File: src/rtl/schedule_pkg.sv
// schedule_pkg: FSM states and widths shared by the schedule sequencer and its table.
package schedule_pkg;
    localparam int SCHED_W       = 32;
    localparam int DEFAULT_DEPTH = 16;
    typedef enum logic [1:0] {IDLE, PRIME, RUN} state_t;
endpackage

File: src/rtl/schedule_table.sv
// schedule_table: schedule RAM with synchronous write and a registered, clearable read port.
module schedule_table
    import schedule_pkg::*;
#(
    parameter int DEPTH = DEFAULT_DEPTH,
    parameter int AW    = $clog2(DEPTH)
) (
    input  logic               clk,
    input  logic               rst,
    input  logic               i_wr_en,
    input  logic [AW-1:0]      i_wr_addr,
    input  logic [SCHED_W-1:0] i_wr_data,
    input  logic               i_rd_en,
    input  logic               i_rd_clr,
    input  logic [AW-1:0]      i_rd_addr,
    output logic [SCHED_W-1:0] o_rd_data
);
    logic [SCHED_W-1:0] r_mem [DEPTH];
    logic [SCHED_W-1:0] r_rd_data;

    // Storage is deliberately left out of reset so the schedule survives it.
    always_ff @(posedge clk) begin
        if (i_wr_en) r_mem[i_wr_addr] <= i_wr_data;
    end

    always_ff @(posedge clk) begin
        if (!rst || i_rd_clr) r_rd_data <= '0;
        else if (i_rd_en)     r_rd_data <= r_mem[i_rd_addr];
    end

    assign o_rd_data = r_rd_data;
endmodule

File: src/rtl/schedule_sequencer.sv
// schedule_sequencer: steps through a table of schedule times, advancing on each comparator match.
// Define SCHED_MISS_DETECT_EN to add the GTB input and auto-advance on a missed (already past) slot.
module schedule_sequencer
    import schedule_pkg::*;
#(
    parameter int DEPTH = DEFAULT_DEPTH,
    parameter int AW    = $clog2(DEPTH)
) (
    input  logic               clk,
    input  logic               rst,
    input  logic               run,
    input  logic [AW:0]        num_entries,
    input  logic               wr_en,
    input  logic [AW-1:0]      wr_addr,
    input  logic [SCHED_W-1:0] wr_data,
    input  logic               trigger,
    output logic [SCHED_W-1:0] schedule,
    output logic [AW-1:0]      slot_idx,
    output logic               slot_valid,
    output logic               cycle_done,
    output logic               wr_err
`ifdef SCHED_MISS_DETECT_EN
    ,
    input  logic [SCHED_W-1:0] GTB,
    output logic               miss
`endif
);
    state_t        r_state;
    logic [AW-1:0] r_slot;
    logic [AW:0]   r_num;
    logic          r_valid;
    logic          r_cycle_done;
    logic          r_wr_err;
    logic          w_num_ok;
    logic          w_wrap;
    logic          w_late;
    logic          w_adv;
    logic [AW-1:0] w_next;

    assign w_num_ok = num_entries != '0 && num_entries <= (AW+1)'(DEPTH);
    assign w_wrap   = {1'b0, r_slot} == r_num - (AW+1)'(1);
    assign w_next   = w_wrap ? '0 : r_slot + AW'(1);

`ifdef SCHED_MISS_DETECT_EN
    logic [SCHED_W-1:0] w_diff;
    logic               r_miss;
    // GTB strictly ahead of the slot time (by less than half the range) means the match was missed.
    assign w_diff = GTB - schedule;
    assign w_late = !trigger && w_diff != '0 && !w_diff[SCHED_W-1];
    assign miss   = r_miss;
`else
    assign w_late = 1'b0;
`endif

    assign w_adv = run && r_state == RUN && (trigger || w_late);

    schedule_table #(.DEPTH(DEPTH), .AW(AW)) u_table (
        .clk       (clk),
        .rst       (rst),
        .i_wr_en   (wr_en && r_state == IDLE),
        .i_wr_addr (wr_addr),
        .i_wr_data (wr_data),
        .i_rd_en   (run && (r_state == PRIME || w_adv)),
        .i_rd_clr  (!run),
        .i_rd_addr (r_state == PRIME ? '0 : w_next),
        .o_rd_data (schedule)
    );

    always_ff @(posedge clk) begin
        if (!rst) begin
            r_state      <= IDLE;
            r_slot       <= '0;
            r_num        <= '0;
            r_valid      <= 1'b0;
            r_cycle_done <= 1'b0;
            r_wr_err     <= 1'b0;
`ifdef SCHED_MISS_DETECT_EN
            r_miss       <= 1'b0;
`endif
        end else begin
            r_wr_err     <= wr_en && r_state != IDLE;
            r_cycle_done <= w_adv && w_wrap;
`ifdef SCHED_MISS_DETECT_EN
            r_miss       <= w_adv && !trigger;
`endif
            if (!run) begin
                r_state <= IDLE;
                r_slot  <= '0;
                r_valid <= 1'b0;
            end else begin
                case (r_state)
                    IDLE: begin
                        if (w_num_ok) begin
                            r_state <= PRIME;
                            r_num   <= num_entries;
                        end
                    end
                    PRIME: begin
                        r_state <= RUN;
                        r_slot  <= '0;
                        r_valid <= 1'b1;
                    end
                    RUN: begin
                        if (w_adv) r_slot <= w_next;
                    end
                    default: r_state <= IDLE;
                endcase
            end
        end
    end

    assign slot_idx   = r_slot;
    assign slot_valid = r_valid;
    assign cycle_done = r_cycle_done;
    assign wr_err     = r_wr_err;
endmodule
File: config.mk
export PLATFORM = asap7
export DESIGN_NAME = schedule_sequencer
export DESIGN_NICKNAME = d
export VERILOG_FILES = /design/src/rtl/schedule_pkg.sv /design/src/rtl/schedule_table.sv /design/src/rtl/schedule_sequencer.sv
export SDC_FILE = /design/constraint.sdc
export NUM_CORES = 1
export LEC_CHECK = 0
export BUFFER_PORTS_ARGS = -buffer_cell BUFx2_ASAP7_75t_R
export CAP_MARGIN = 20
export CORE_UTILIZATION = 55
export CORNER = BC
export CTS_CLUSTER_SIZE = 25
export DETAILED_ROUTE_END_ITERATION = 10
export PLACE_DENSITY = 0.74
export RECOVER_POWER = 25
export SLEW_MARGIN = 30
export SYNTH_ARGS = -nofsm -noshare
export SYNTH_HDL_FRONTEND = slang
export SYNTH_SLANG_ARGS = --single-unit
File: constraint.sdc
# times in ps, capacitances in fF
create_clock -name clk -period 490 [get_ports clk]
set_input_delay 73.5 -clock clk [delete_from_list [all_inputs] [get_ports clk]]
set_output_delay 73.5 -clock clk [all_outputs]
set_load 1 [all_outputs]
* After elaboration in Yosys (flattened, before gate mapping)
Memories as Yosys holds them, arrays and structs flattened. A register that Yosys moved wholly into a read port is not among the register bits.
Cells that the tools add are included.
** Word-level totals
- Flip-flop bits (word level) :: 14
- Memory bits (writable) :: 512
- Bits of input ports :: 46
- Output and inout bits :: 39
- Logic and storage cells :: 43
- Memories :: 1
** Operators by class
- $add $sub $neg :: 2
- Magnitude comparators :: 1
- Eq/ne operators :: 5
- Multiplexer cells :: 8
- Bitwise gates (word level) :: 1
- Reduce and logical (&&, ||, !) cells :: 19
** Memories
- u_table.r_mem :: words 16, width 32, read ports 1, clocked after memory_dff 1, wr ports 1, line schedule_table.sv:18 : logic [SCHED_W-1:0] r_mem [DEPTH];
** Operator list (count)
- $mux W4 :: 3
- $pmux W4 S2 :: 1
- $logic_and A1 B1 Y1 :: 7
- $pmux W2 S3 :: 1
- $reduce_and A2 Y1 :: 3
- $eq A4 B5 Y1 :: 1
- $le A5 B5 Y1 const B :: 1
- $reduce_bool A5 Y1 :: 1
- $sub A5 B1 Y5 const B :: 1
- $add A4 B1 Y4 const B :: 1
- $ne A2 B2 Y1 const B :: 2
- $reduce_bool A2 Y1 :: 2
- $reduce_and A3 Y1 :: 1
- $eq A2 B1 Y1 const B :: 1
- $eq A2 B2 Y1 const B :: 1
- $logic_not A1 Y1 :: 2
- $logic_not A2 Y1 :: 1
- $logic_or A1 B1 Y1 :: 2
- $mux W1 :: 2
- $mux W2 :: 1
- $not A1 Y1 :: 1

* Logic depth before layout (Yosys ltp)
Gate-level depths: netlist of the first run.
- Depth after elaboration :: 5
- Depth in mapped cells :: 12

* Cells and area by module
Synthesis of the first run repeated with hierarchy kept, for this count alone.
** Second synthesis, totals
- Cells, all modules :: 2846
- Area, all modules :: 362.269 um^2
** Modules (own cells, without submodules)
- schedule_table :: instances 1, cells an instance 2738, area an instance 348.185 um^2, sequential area each 158.630 um^2
- schedule_sequencer :: instances 1, cells an instance 108, area an instance 14.084 um^2, sequential area each 4.082 um^2

* Worst setup path before layout of the first run
Ideal clock, no wire load.
- Kind :: flip-flop to flip-flop
- Start :: reg r_num[1]
- End :: reg u_table.r_rd_data[31], in the netlist u_table.o_rd_data[31] (read register of u_table.r_mem)
- Library setup time :: 15.2 ps
- Arrival :: 251.3 ps
- Data required time :: 474.8 ps
- Slack :: 223.5 ps
- Cell stages (with the launch flop) :: 11
- Buffers on the path :: 2
- Period minus slack after synthesis :: 266.5 ps
- Cell sequence :: DFFHQNx1 AND4x1 XNOR2x2 NAND2x1 AO21x2 BUFx6f AND4x2 BUFx3 OA211x2 OA22x2 OA31x2
** Between the ends
- Longest elaborated chain between the ends :: 4
** Ends and longest elaborated chain
- start, declared :: line schedule_sequencer.sv:30 : logic [AW:0] r_num;
- start signal, assigned :: line schedule_sequencer.sv:95 : r_num <= num_entries;
- $sub A5 B1 Y5 :: line schedule_sequencer.sv:41 : assign w_wrap = {1'b0, r_slot} == r_num - (AW+1)'(1);
- $eq A4 B5 Y1 :: line schedule_sequencer.sv:41
- $mux W4 :: line schedule_sequencer.sv:42 : assign w_next = w_wrap ? '0 : r_slot + AW'(1);
- $mux W4 :: line schedule_sequencer.sv:65 : .i_rd_addr (r_state == PRIME ? '0 : w_next),
- end, declared :: line schedule_table.sv:19 : logic [SCHED_W-1:0] r_rd_data;
Every way passes these cells.
A chain may end at the register's enable or synchronous reset.

* Final worst setup path of the first run
- Start :: reg r_slot[0], in the netlist slot_idx[0]
- End :: reg u_table.r_rd_data[12], in the netlist u_table.o_rd_data[12] (read register of u_table.r_mem)
** Between the ends
- Longest elaborated chain between the ends :: 3
** Ends and longest elaborated chain
- start, declared :: line schedule_sequencer.sv:29 : logic [AW-1:0] r_slot;
- start signal, assigned :: line schedule_sequencer.sv:104 : if (w_adv) r_slot <= w_next;
- $add A4 B1 Y4 / $eq A4 B5 Y1 (equally long branches) :: line schedule_sequencer.sv:42, schedule_sequencer.sv:41
- $mux W4 * :: line schedule_sequencer.sv:42
- $mux W4 * :: line schedule_sequencer.sv:65
Mark *: on every way between the ends. The rest lies on a longest branch, timed or not.

==> results of run 1 <==
## how the worst max path moves through the flow
stage	start	end	slack (ps)	depth (start not counted)
detailed placement	slot_idx[0]	u_table.o_rd_data[24]	84	9
global placement	slot_idx[0]	u_table.o_rd_data[3]	88	9
floorplan	r_num[1]	u_table.o_rd_data[31]	223	10
CTS	slot_idx[0]	u_table.o_rd_data[15]	84	9
finish	slot_idx[0]	u_table.o_rd_data[12]	62	9
global route	slot_idx[0]	u_table.o_rd_data[12]	62	9
## cells by family (layout without fill, tap and decap cells)
| group | after synthesis | count (layout) |
|---|---|---|
| and+or+nand+nor | 739 | 739 |
| DFF | 558 | 558 |
| xor gates and xnor gates | 10 | 10 |
| AOI/OAI and AO/OA | 1076 | 1076 |
| buffers and inverters | 815 | 710 |
## critical path, stage by stage, from the launching register on
cell      delay [ps]
DFFHQNx1          82
INVx2             50
NAND2x1           18
AO21x1            18
AOI21x1           22
OR3x1             59
BUFx3             43
OA211x2           56
OA22x2            20
OA31x2            16
## synth_stat cells (all sizes together) (13+ instances only)
library cell    n  area share [%]
OA22           64             2.4
OA31           32             1.8
DFFHQN        558              42
AND2           13            0.32
INV           529             6.0
OA21          102             2.7
AO21          646              15
NOR2          517              12
AOI211         29             1.3
OR4            39             1.0
AO221          64             2.4
OA211         134             4.0
OR3            34            0.77
BUF           286             5.6
AND3          120             2.7
## area by class of cell
class | instances | area, um2 | area share, %
Inverter | 529 | 23.15 | 5.824
Clock buffer | 46 | 11.98 | 3.015
Tap cell | 246 | 7.173 | 1.804
Sequential cell | 558 | 162.7 | 40.93
Clock inverter | 7 | 0.5832 | 0.1467
Multi-Input combinational cell | 1825 | 181.1 | 45.55
Timing Repair Buffer | 128 | 10.88 | 2.736
## power breakdown
group          internal [mW]  leakage (nW)  switching, mW
sequential              2.45          85.6          0.323
clock                  0.695          12.2          0.619
combinational          0.694           139          0.498
## through the flow
step | total power [mW] | cells | hold WS [ps] | cell area [um2] | util (%)
2_1_floorplan | 3.893 | 3198 | 47.35 | 388.8 | -
3_3_place_gp | 3.982 | 3286 | 47.75 | 385.3 | 54.92
3_5_place_dp | 4.004 | 3286 | 48.12 | 385.3 | 54.92
4_1_cts | 5.272 | 3339 | 6.836 | 397.8 | 56.71
5_1_grt | 5.404 | 3339 | 8.546 | 397.6 | 56.67
6_report | 5.280 | 3339 | 12.16 | 397.6 | 56.67
## sequential cells by signal, summed over array words and instances, names as in the netlist
name / cells
slot_idx: 4
u_table.o_rd_data: 32
slot_valid: 1
wr_err: 1
r_num: 5
r_state: 2
cycle_done: 1
u_table.r_mem: 512
## metal layers
layer / vias up / share of wire (%) / wire, um
M5: 2 / 2.7 / 249
M6: 0 / 0 / 0
M3: 1993 / 48 / 4470
M4: 194 / 12 / 1139
M2: 14920 / 36 / 3365
M7: - / 0 / 0
M1: 10250 / - / -
==> reports/summary.txt, run 1 <==
Critical Path AT - 500 ps
I/O pin total - 85
largest net degree at the start of global routing - 89
number of global-route vias before repair - 23.94k
die width - 28.59 um
CTS buffer count - 29
final wirelength - 9225 um
Setup CP Type - reg2reg
Clock transition at path regs - 16 ps
CTS tree - built
M3 Resource Use GR - 27.36%
Die H - 28.59 um
Max clock buf depth - 3
minimum clock period - 428.0 ps
Detail Route Antenna Nets - 0
max-slew violation count - 0
worst-case headroom to the max-slew limit - 12.09%
via count - 27.36k
gp weighted congestion - 0.5784
Reg2Reg Depth - 9
DP Wirelength - 5415 um
# setup viols final - 0
CTS sink count - 558
power per cell area - 13280 nW/um2
Reg-to-Reg End - u_table.o_rd_data[12]
Iteration-0 DRC Markers - 784
Adder-Cell Fraction of Synth Area - 0%
worst min path class - in2reg
# Max-Cap Violations - 0
Worst setup EP type - flip-flop
post-synthesis xor/xnor area fraction - 0.4125%
crit path max fanout - 48
maximum vdd drop - 7382 uV
f_max - 2337 MHz
most common cell after layout, fill and taps aside - AO21x1
first-pass GRT wire length - 13630 um
Mapped Avg Cell Area - 0.1216 um2
Cells after Synth - 3198
Syn. warnings - 1
synthesized net count - 3244
r2r setup slk - 62 ps
clock latency on the worst-skew pair - 79 ps
RR Startpoint - slot_idx[0]
wire per inst - 2.763 um
Worst Tran Pin Value - 281.3 ps
Layout fillers - 3476
PnR worst setup slack - 62.04 ps
final period utilization - 87.34%
# resized after CTS - 0
Final Hold Viols - 0
PortBufs - 84
Area Overhead vs Synth - 2.265%
row cnt - 98
Core Area - 701.6 um2
pre-CTS setup slack - 84.34 ps
hold depth - 2
leading register cell type out of synthesis - DFFHQNx1
initial cell density of the core - 55.41%
FF+latch count, synth - 558
Compound-Gate Fraction of Synth Area - 29.29%
static leakage - 236.4 nW
Final #Nets - 3117
ys async rst share - 0%
H-tree depth - 1
simple-gate share of the synthesized area - 16.85%
global route total overflow - 0
share of layout cells above drive strength 1 - 17.56%
# Post-CTS Setup Buffers - 0
CTS root buf - BUFx8
gr busiest metal - M2
register area share after synthesis - 41.85%
total track usage - 13.04%
post-route setup TNS - 0 ps
diode count - 0
min-delay src - rst
Mapped Area - 388.8 um2
GR Util M4 - 2.160%
largest family of logic cells by synthesized area - compound AO/OA/AOI/OAI gates
Hold EP - r_state[0]
drt pass-1 iters - 4
Required @ worst endpoint - 562 ps
Clock Skew - 9.069 ps
most frequent cells in the layout - AO21x1, DFFHQNx1, INVx1
status - completed
startpoint type of the worst setup path - flip-flop
hold_buf cts - 0
global-route track usage on M2 - 31.67%
DRC - 0
die area - 817.2 um2
RSZ-0062 raised after global routing - false
Synth cell types - 28
via/cell ratio - 8.194
Power figures use the tool's default switching activity.
==> inputs of run 2 (changes only) <==
--- a/config.mk
+++ b/config.mk
@@ -11,7 +11,7 @@
 export CORNER = BC
 export CTS_CLUSTER_SIZE = 25
 export DETAILED_ROUTE_END_ITERATION = 10
-export PLACE_DENSITY = 0.74
+export PLACE_DENSITY = 0.78
 export RECOVER_POWER = 25
 export SLEW_MARGIN = 30
 export SYNTH_ARGS = -nofsm -noshare
==> run 2 against run 1 <==
Compared with the run above:
- fmax up 1.8%
- total power up 0.95%
- core utilization up 0.19 points
- largest cell class unchanged
- largest power group unchanged
- final cell count up 0.15%
- count of clock-buffer cells in the layout up 1
- clock skew up 2.2 ps
- critical path depth up 1
==> reports/summary.txt, run 2 (synthesis results as in run 1) <==
Layout fillers - 3498 (+0.63%)
post-route setup TNS - 0 ps (unchanged)
wire per inst - 2.687 um (-2.7%)
# setup viols final - 0 (unchanged)
Reg2Reg Depth - 10 (+1)
DRC - 0 (unchanged)
power share of the sequential group - 52.1% (-0.4 points)
Setup CP Type - reg2reg
min-delay src - rst
pre-CTS setup slack - 81.95 ps (-2.395 ps)
minimum clock period - 420.4 ps (-7.567 ps)
Clock transition at path regs - 17 ps (about the same)
Final Hold Viols - 0 (unchanged)
Critical Path AT - 492 ps (-8 ps)
initial cell density of the core - 55.41% (unchanged)
clock latency on the worst-skew pair - 82 ps (+2 ps)
number of global-route vias before repair - 24.24k (+1.3%)
Core Area - 701.6 um2 (unchanged)
max-slew violation count - 0 (unchanged)
drt pass-1 iters - 5 (+1)
startpoint type of the worst setup path - flip-flop
hold_buf cts - 0 (unchanged)
DP Wirelength - 5381 um (-0.62%)
worst min path class - in2reg
via/cell ratio - 8.099 (-1.2%)
status - completed
hold depth - 2 (unchanged)
CTS root buf - BUFx8
# Max-Cap Violations - 0 (unchanged)
post-route cell area - 398.9 um2 (+0.33%)
Reg-to-Reg End - u_table.o_rd_data[20]
most common cell after layout, fill and taps aside - AO21x1
Clock Skew - 11.32 ps (+2.250 ps)
Pint - 3.884 mW (+1.1%)
Worst setup EP type - flip-flop
largest net degree at the start of global routing - 89 (unchanged)
global route total overflow - 0 (unchanged)
Required @ worst endpoint - 562 ps (about the same)
portion of total power attributed to the clock network - 25.6% (+0.7 points)
Cells after DPL - 3288 (+0.061%)
final cell count without fillers - 3344 (+0.15%)
most frequent cells in the layout - AO21x1, DFFHQNx1, INVx1
total track usage - 12.72% (-0.32 points)
r2r setup slk - 70 ps (+8 ps)
Worst Tran Pin Value - 275.1 ps (-6.246 ps)
CTS sink count - 558 (unchanged)
I/O pin total - 85 (unchanged)
Detail Route Antenna Nets - 0 (unchanged)
CTS buffer count - 29 (unchanged)
# Post-CTS Setup Buffers - 0 (unchanged)
via count - 27.08k (-1.0%)
Final #Nets - 3121 (+0.13%)
Max clock buf depth - 3 (unchanged)
static leakage - 237.8 nW (+0.60%)
RR Startpoint - slot_idx[1]
diode count - 0 (unchanged)
power per cell area - 13360 nW/um2 (+0.62%)
die width - 28.59 um (unchanged)
Die H - 28.59 um (unchanged)
row cnt - 98 (unchanged)
maximum vdd drop - 7994 uV (+8.3%)
switching power total - 1.446 mW (+0.43%)
crit path max fanout - 46 (-4.2%)
Pwr Total - 5.330 mW (+0.95%)
Cell Area, Placed - 385.3 um2 (about the same)
PortBufs - 84 (unchanged)
worst-case headroom to the max-slew limit - 14.04% (+2.0 points)
Comb pwr share - 22.3% (-0.3 points)
Most flops, register - u_table.r_mem
gp weighted congestion - 0.5731 (-0.92%)
share of layout cells above drive strength 1 - 17.72% (+0.17 points)
RSZ-0062 raised after global routing - false
switching share of power - 27.13% (-0.14 points)
PnR worst setup slack - 69.61 ps (+7.567 ps)
Hold EP - r_state[0]
# resized after CTS - 0 (unchanged)
Iteration-0 DRC Markers - 835 (+6.5%)
die area - 817.2 um2 (unchanged)
Area Overhead vs Synth - 2.606%
CTS tree - built
f_max - 2379 MHz (+1.8%)
H-tree depth - 1 (unchanged)
final wirelength - 8986 um (-2.6%)
final period utilization - 85.79% (-1.5 points)
max reg flops - 512 (unchanged)
first-pass GRT wire length - 13400 um (-1.7%)
worst setup path start - slot_idx[1]
## run 2: area by class of cell
cell class                 instances  area, um2  area share [%]
multi-input combinational       1825      181.1           45.40
sequential                       558      162.7           40.79
clock inverter                     7     0.9769          0.2449
timing repair buffer             132      11.21           2.811
clock buffer                      47      12.57           3.151
inverter                         529      23.15           5.804
tap                              246      7.173           1.798
## run 2: critical path, stage by stage (launching register included)
cell and delay [ps]:
DFFHQNx1 76, INVx1 38, NAND3x1 21, AO21x1 20, AOI21x1 13, BUFx6f 22, OR3x1 62, BUFx3 52
OA211x2 51, OA22x2 20, OA31x2 16
## run 2: power groups by stage
stage / registers, mW / clock network (mW) / logic (mW)
floorplan: 2.80 / 0 / 1.09
global placement: 2.82 / 0 / 1.15
detailed placement: 2.83 / 0 / 1.17
CTS: 2.78 / 1.37 / 1.18
global route: 2.80 / 1.41 / 1.25
finish: 2.78 / 1.36 / 1.19
## run 2: per-layer routing
metal	up-vias	track usage [%]	wire [um]	share of wire, %
M6	0	0	2	0.022
M5	2	2.240	225	2.5
M3	2036	26.75	4402	49
M4	156	2.552	1163	13
M2	14630	30.24	3192	36
M7	-	0	0	0
M1	10260	-	-	-
## run 2: how the worst max path moves through the flow
stage,to,slack (ps)
finish,u_table.o_rd_data[20],70
global route,u_table.o_rd_data[20],59
CTS,u_table.o_rd_data[17],80
detailed placement,u_table.o_rd_data[18],82
global placement,u_table.o_rd_data[14],88
floorplan,u_table.o_rd_data[31],223
## run 2: through the flow
stage	hold WS, ps	utilization [%]
after floorplan	47.35	-
after global placement	47.38	54.93
after detailed placement	47.40	54.93
after CTS	5.998	56.86
after global routing	6.975	56.86
final	10.45	56.86
==> inputs of run 3 (changes only) <==
--- a/config.mk
+++ b/config.mk
@@ -9,10 +9,11 @@
 export CAP_MARGIN = 20
 export CORE_UTILIZATION = 55
 export CORNER = BC
+export CTS_BUF_LIST = BUFx4_ASAP7_75t_R BUFx8_ASAP7_75t_R
 export CTS_CLUSTER_SIZE = 25
 export DETAILED_ROUTE_END_ITERATION = 10
 export PLACE_DENSITY = 0.78
-export RECOVER_POWER = 25
+export RECOVER_POWER = 50
 export SLEW_MARGIN = 30
 export SYNTH_ARGS = -nofsm -noshare
 export SYNTH_HDL_FRONTEND = slang
==> run 3 against run 2 <==
Compared with the run above:
- sequential share of layout area down 0.26 points
- setup slack better by 13 ps
- via count up 0.89%
- clock skew down 7.1 ps
==> reports/summary.txt, run 3 (synthesis results as in run 1) <==
Critical Path AT - 472 ps (-20 ps)
die area - 817.2 um2 (unchanged)
WL M2 - 3157 um (-1.1%)
Setup CP Type - reg2reg
CTS root buf - BUFx8
# resized after CTS - 0 (unchanged)
CP peak stage delay - 74 ps (-2 ps)
total track usage - 12.92% (+0.20 points)
max reg flops - 512 (unchanged)
diode count - 0 (unchanged)
CTS sink count - 558 (unchanged)
Worst setup EP type - flip-flop
worst-case headroom to the max-slew limit - 7.738% (-6.3 points)
max-slew violation count - 0 (unchanged)
most common cell after layout, fill and taps aside - AO21x1
largest net degree at the start of global routing - 89 (unchanged)
hold_buf cts - 0 (unchanged)
CP cell instances - INVx1, NAND3x1, AO21x1, AOI21x1, BUFx6f, OR3x1, BUFx3, OA211x2, OA22x2, OA31x2
# setup viols final - 0 (unchanged)
Detail Route Antenna Nets - 0 (unchanged)
via count - 27.32k (+0.89%)
PortBufs - 84 (unchanged)
Die H - 28.59 um (unchanged)
f_max - 2454 MHz (+3.1%)
power per cell area - 13530 nW/um2 (+1.3%)
die width - 28.59 um (unchanged)
r2r setup slk - 82 ps (+13 ps)
number of global-route vias before repair - 24.56k (+1.3%)
hold depth - 2 (unchanged)
most frequent cells in the layout - AO21x1, DFFHQNx1, INVx1
Iteration-0 DRC Markers - 802 (-4.0%)
initial cell density of the core - 55.41% (unchanged)
# Max-Cap Violations - 0 (unchanged)
Final Hold Viols - 0 (unchanged)
minimum clock period - 407.6 ps (-12.81 ps)
wire per inst - 2.664 um (-0.85%)
post-route setup TNS - 0 ps (unchanged)
Most flops, register - u_table.r_mem
maximum vdd drop - 5399 uV (-32%)
Reg2Reg Depth - 10 (unchanged)
Core Area - 701.6 um2 (unchanged)
Hold EP - r_state[0]
gp weighted congestion - 0.5731 (unchanged)
PnR worst setup slack - 82.43 ps (+12.81 ps)
M3 routed WL - 4368 um (-0.77%)
clock latency on the worst-skew pair - 70 ps (-12 ps)
pre-CTS setup slack - 81.95 ps (unchanged)
H-tree depth - 3 (+2)
DRC - 0 (unchanged)
row cnt - 98 (unchanged)
via/cell ratio - 8.053 (-0.57%)
CP max stage cell - DFFHQNx1
crit path max fanout - 46 (unchanged)
critical path's top delay family - compound AO/OA/AOI/OAI gates
RSZ-0062 raised after global routing - false
Clock transition at path regs - 12 ps (-5 ps)
# Post-CTS Setup Buffers - 0 (unchanged)
post-route cell area - 401.4 um2 (+0.63%)
Crit path depth - 10 (unchanged)
min-delay src - rst
CTS tree - built
share of layout cells above drive strength 1 - 18.88% (+1.2 points)
Required @ worst endpoint - 554 ps (-7 ps)
M4 wire length - 1233 um (+6.0%)
Clock Skew - 4.260 ps (-7.059 ps)
drt pass-1 iters - 4 (-1)
DP Wirelength - 5381 um (unchanged)
worst min path class - in2reg
CTS buffer count - 66 (+130%)
Final #Nets - 3156 (+1.1%)
final wirelength - 9040 um (+0.60%)
final period utilization - 83.18% (-2.6 points)
status - completed
static leakage - 238.1 nW (+0.10%)
global route total overflow - 0 (unchanged)
Layout fillers - 3534 (+1.0%)
startpoint type of the worst setup path - flip-flop
RR Startpoint - slot_idx[1]
Area Overhead vs Synth - 3.255%
Max clock buf depth - 3 (unchanged)
CP Buf/Inv Count - 3 (unchanged)
Cell Area, Placed - 385.3 um2 (unchanged)
Worst Tran Pin Value - 295.2 ps (+20.16 ps)
I/O pin total - 85 (unchanged)
first-pass GRT wire length - 13510 um (+0.81%)
Reg-to-Reg End - u_table.o_rd_data[18]
[run 3: worst max-delay path by stage]
stage | slack, ps | from | end
3_3_place_gp | 88 | slot_idx[1] | u_table.o_rd_data[14]
2_1_floorplan | 223 | r_num[1] | u_table.o_rd_data[31]
5_1_grt | 64 | slot_idx[1] | u_table.o_rd_data[18]
4_1_cts | 83 | slot_idx[1] | u_table.o_rd_data[18]
3_5_place_dp | 82 | slot_idx[1] | u_table.o_rd_data[18]
6_report | 82 | slot_idx[1] | u_table.o_rd_data[18]
[run 3: final cells by class]
type,instances,area (um2),area share [%]
multi-input cells,1825,181.1,45.10
clock buffers,100,16.26,4.050
well taps,246,7.173,1.787
flip-flops and latches,558,162.7,40.53
repair buffers,130,10.76,2.681
inverters,529,23.14,5.764
clock inverters,5,0.3208,0.07991
[run 3: layer usage]
metal  up-vias  share of wire (%)  track usage [%]
M1       10350                  -                -
M2       14630                 35            30.48
M3        2110                 48            26.50
M4         233                 14            3.149
M5           0                3.1            2.864
M6           0                  0                0
M7           -                  0                0
[run 3: stage by stage]
stage | power [mW] | utilization (%) | cells | hold WS [ps]
after floorplan | 3.893 | - | 3198 | 47.35
after global placement | 3.976 | 54.93 | 3288 | 47.38
after detailed placement | 4.002 | 54.93 | 3288 | 47.40
after CTS | 5.423 | 57.29 | 3393 | 19.78
after global routing | 5.570 | 57.22 | 3393 | 20.97
final | 5.433 | 57.22 | 3393 | 24.73
[run 3: power by group]
group,total [mW],internal [mW],switching [mW]
Combinational,1.19,0.695,0.495
Clock,1.46,0.846,0.613
Sequential,2.78,2.46,0.324
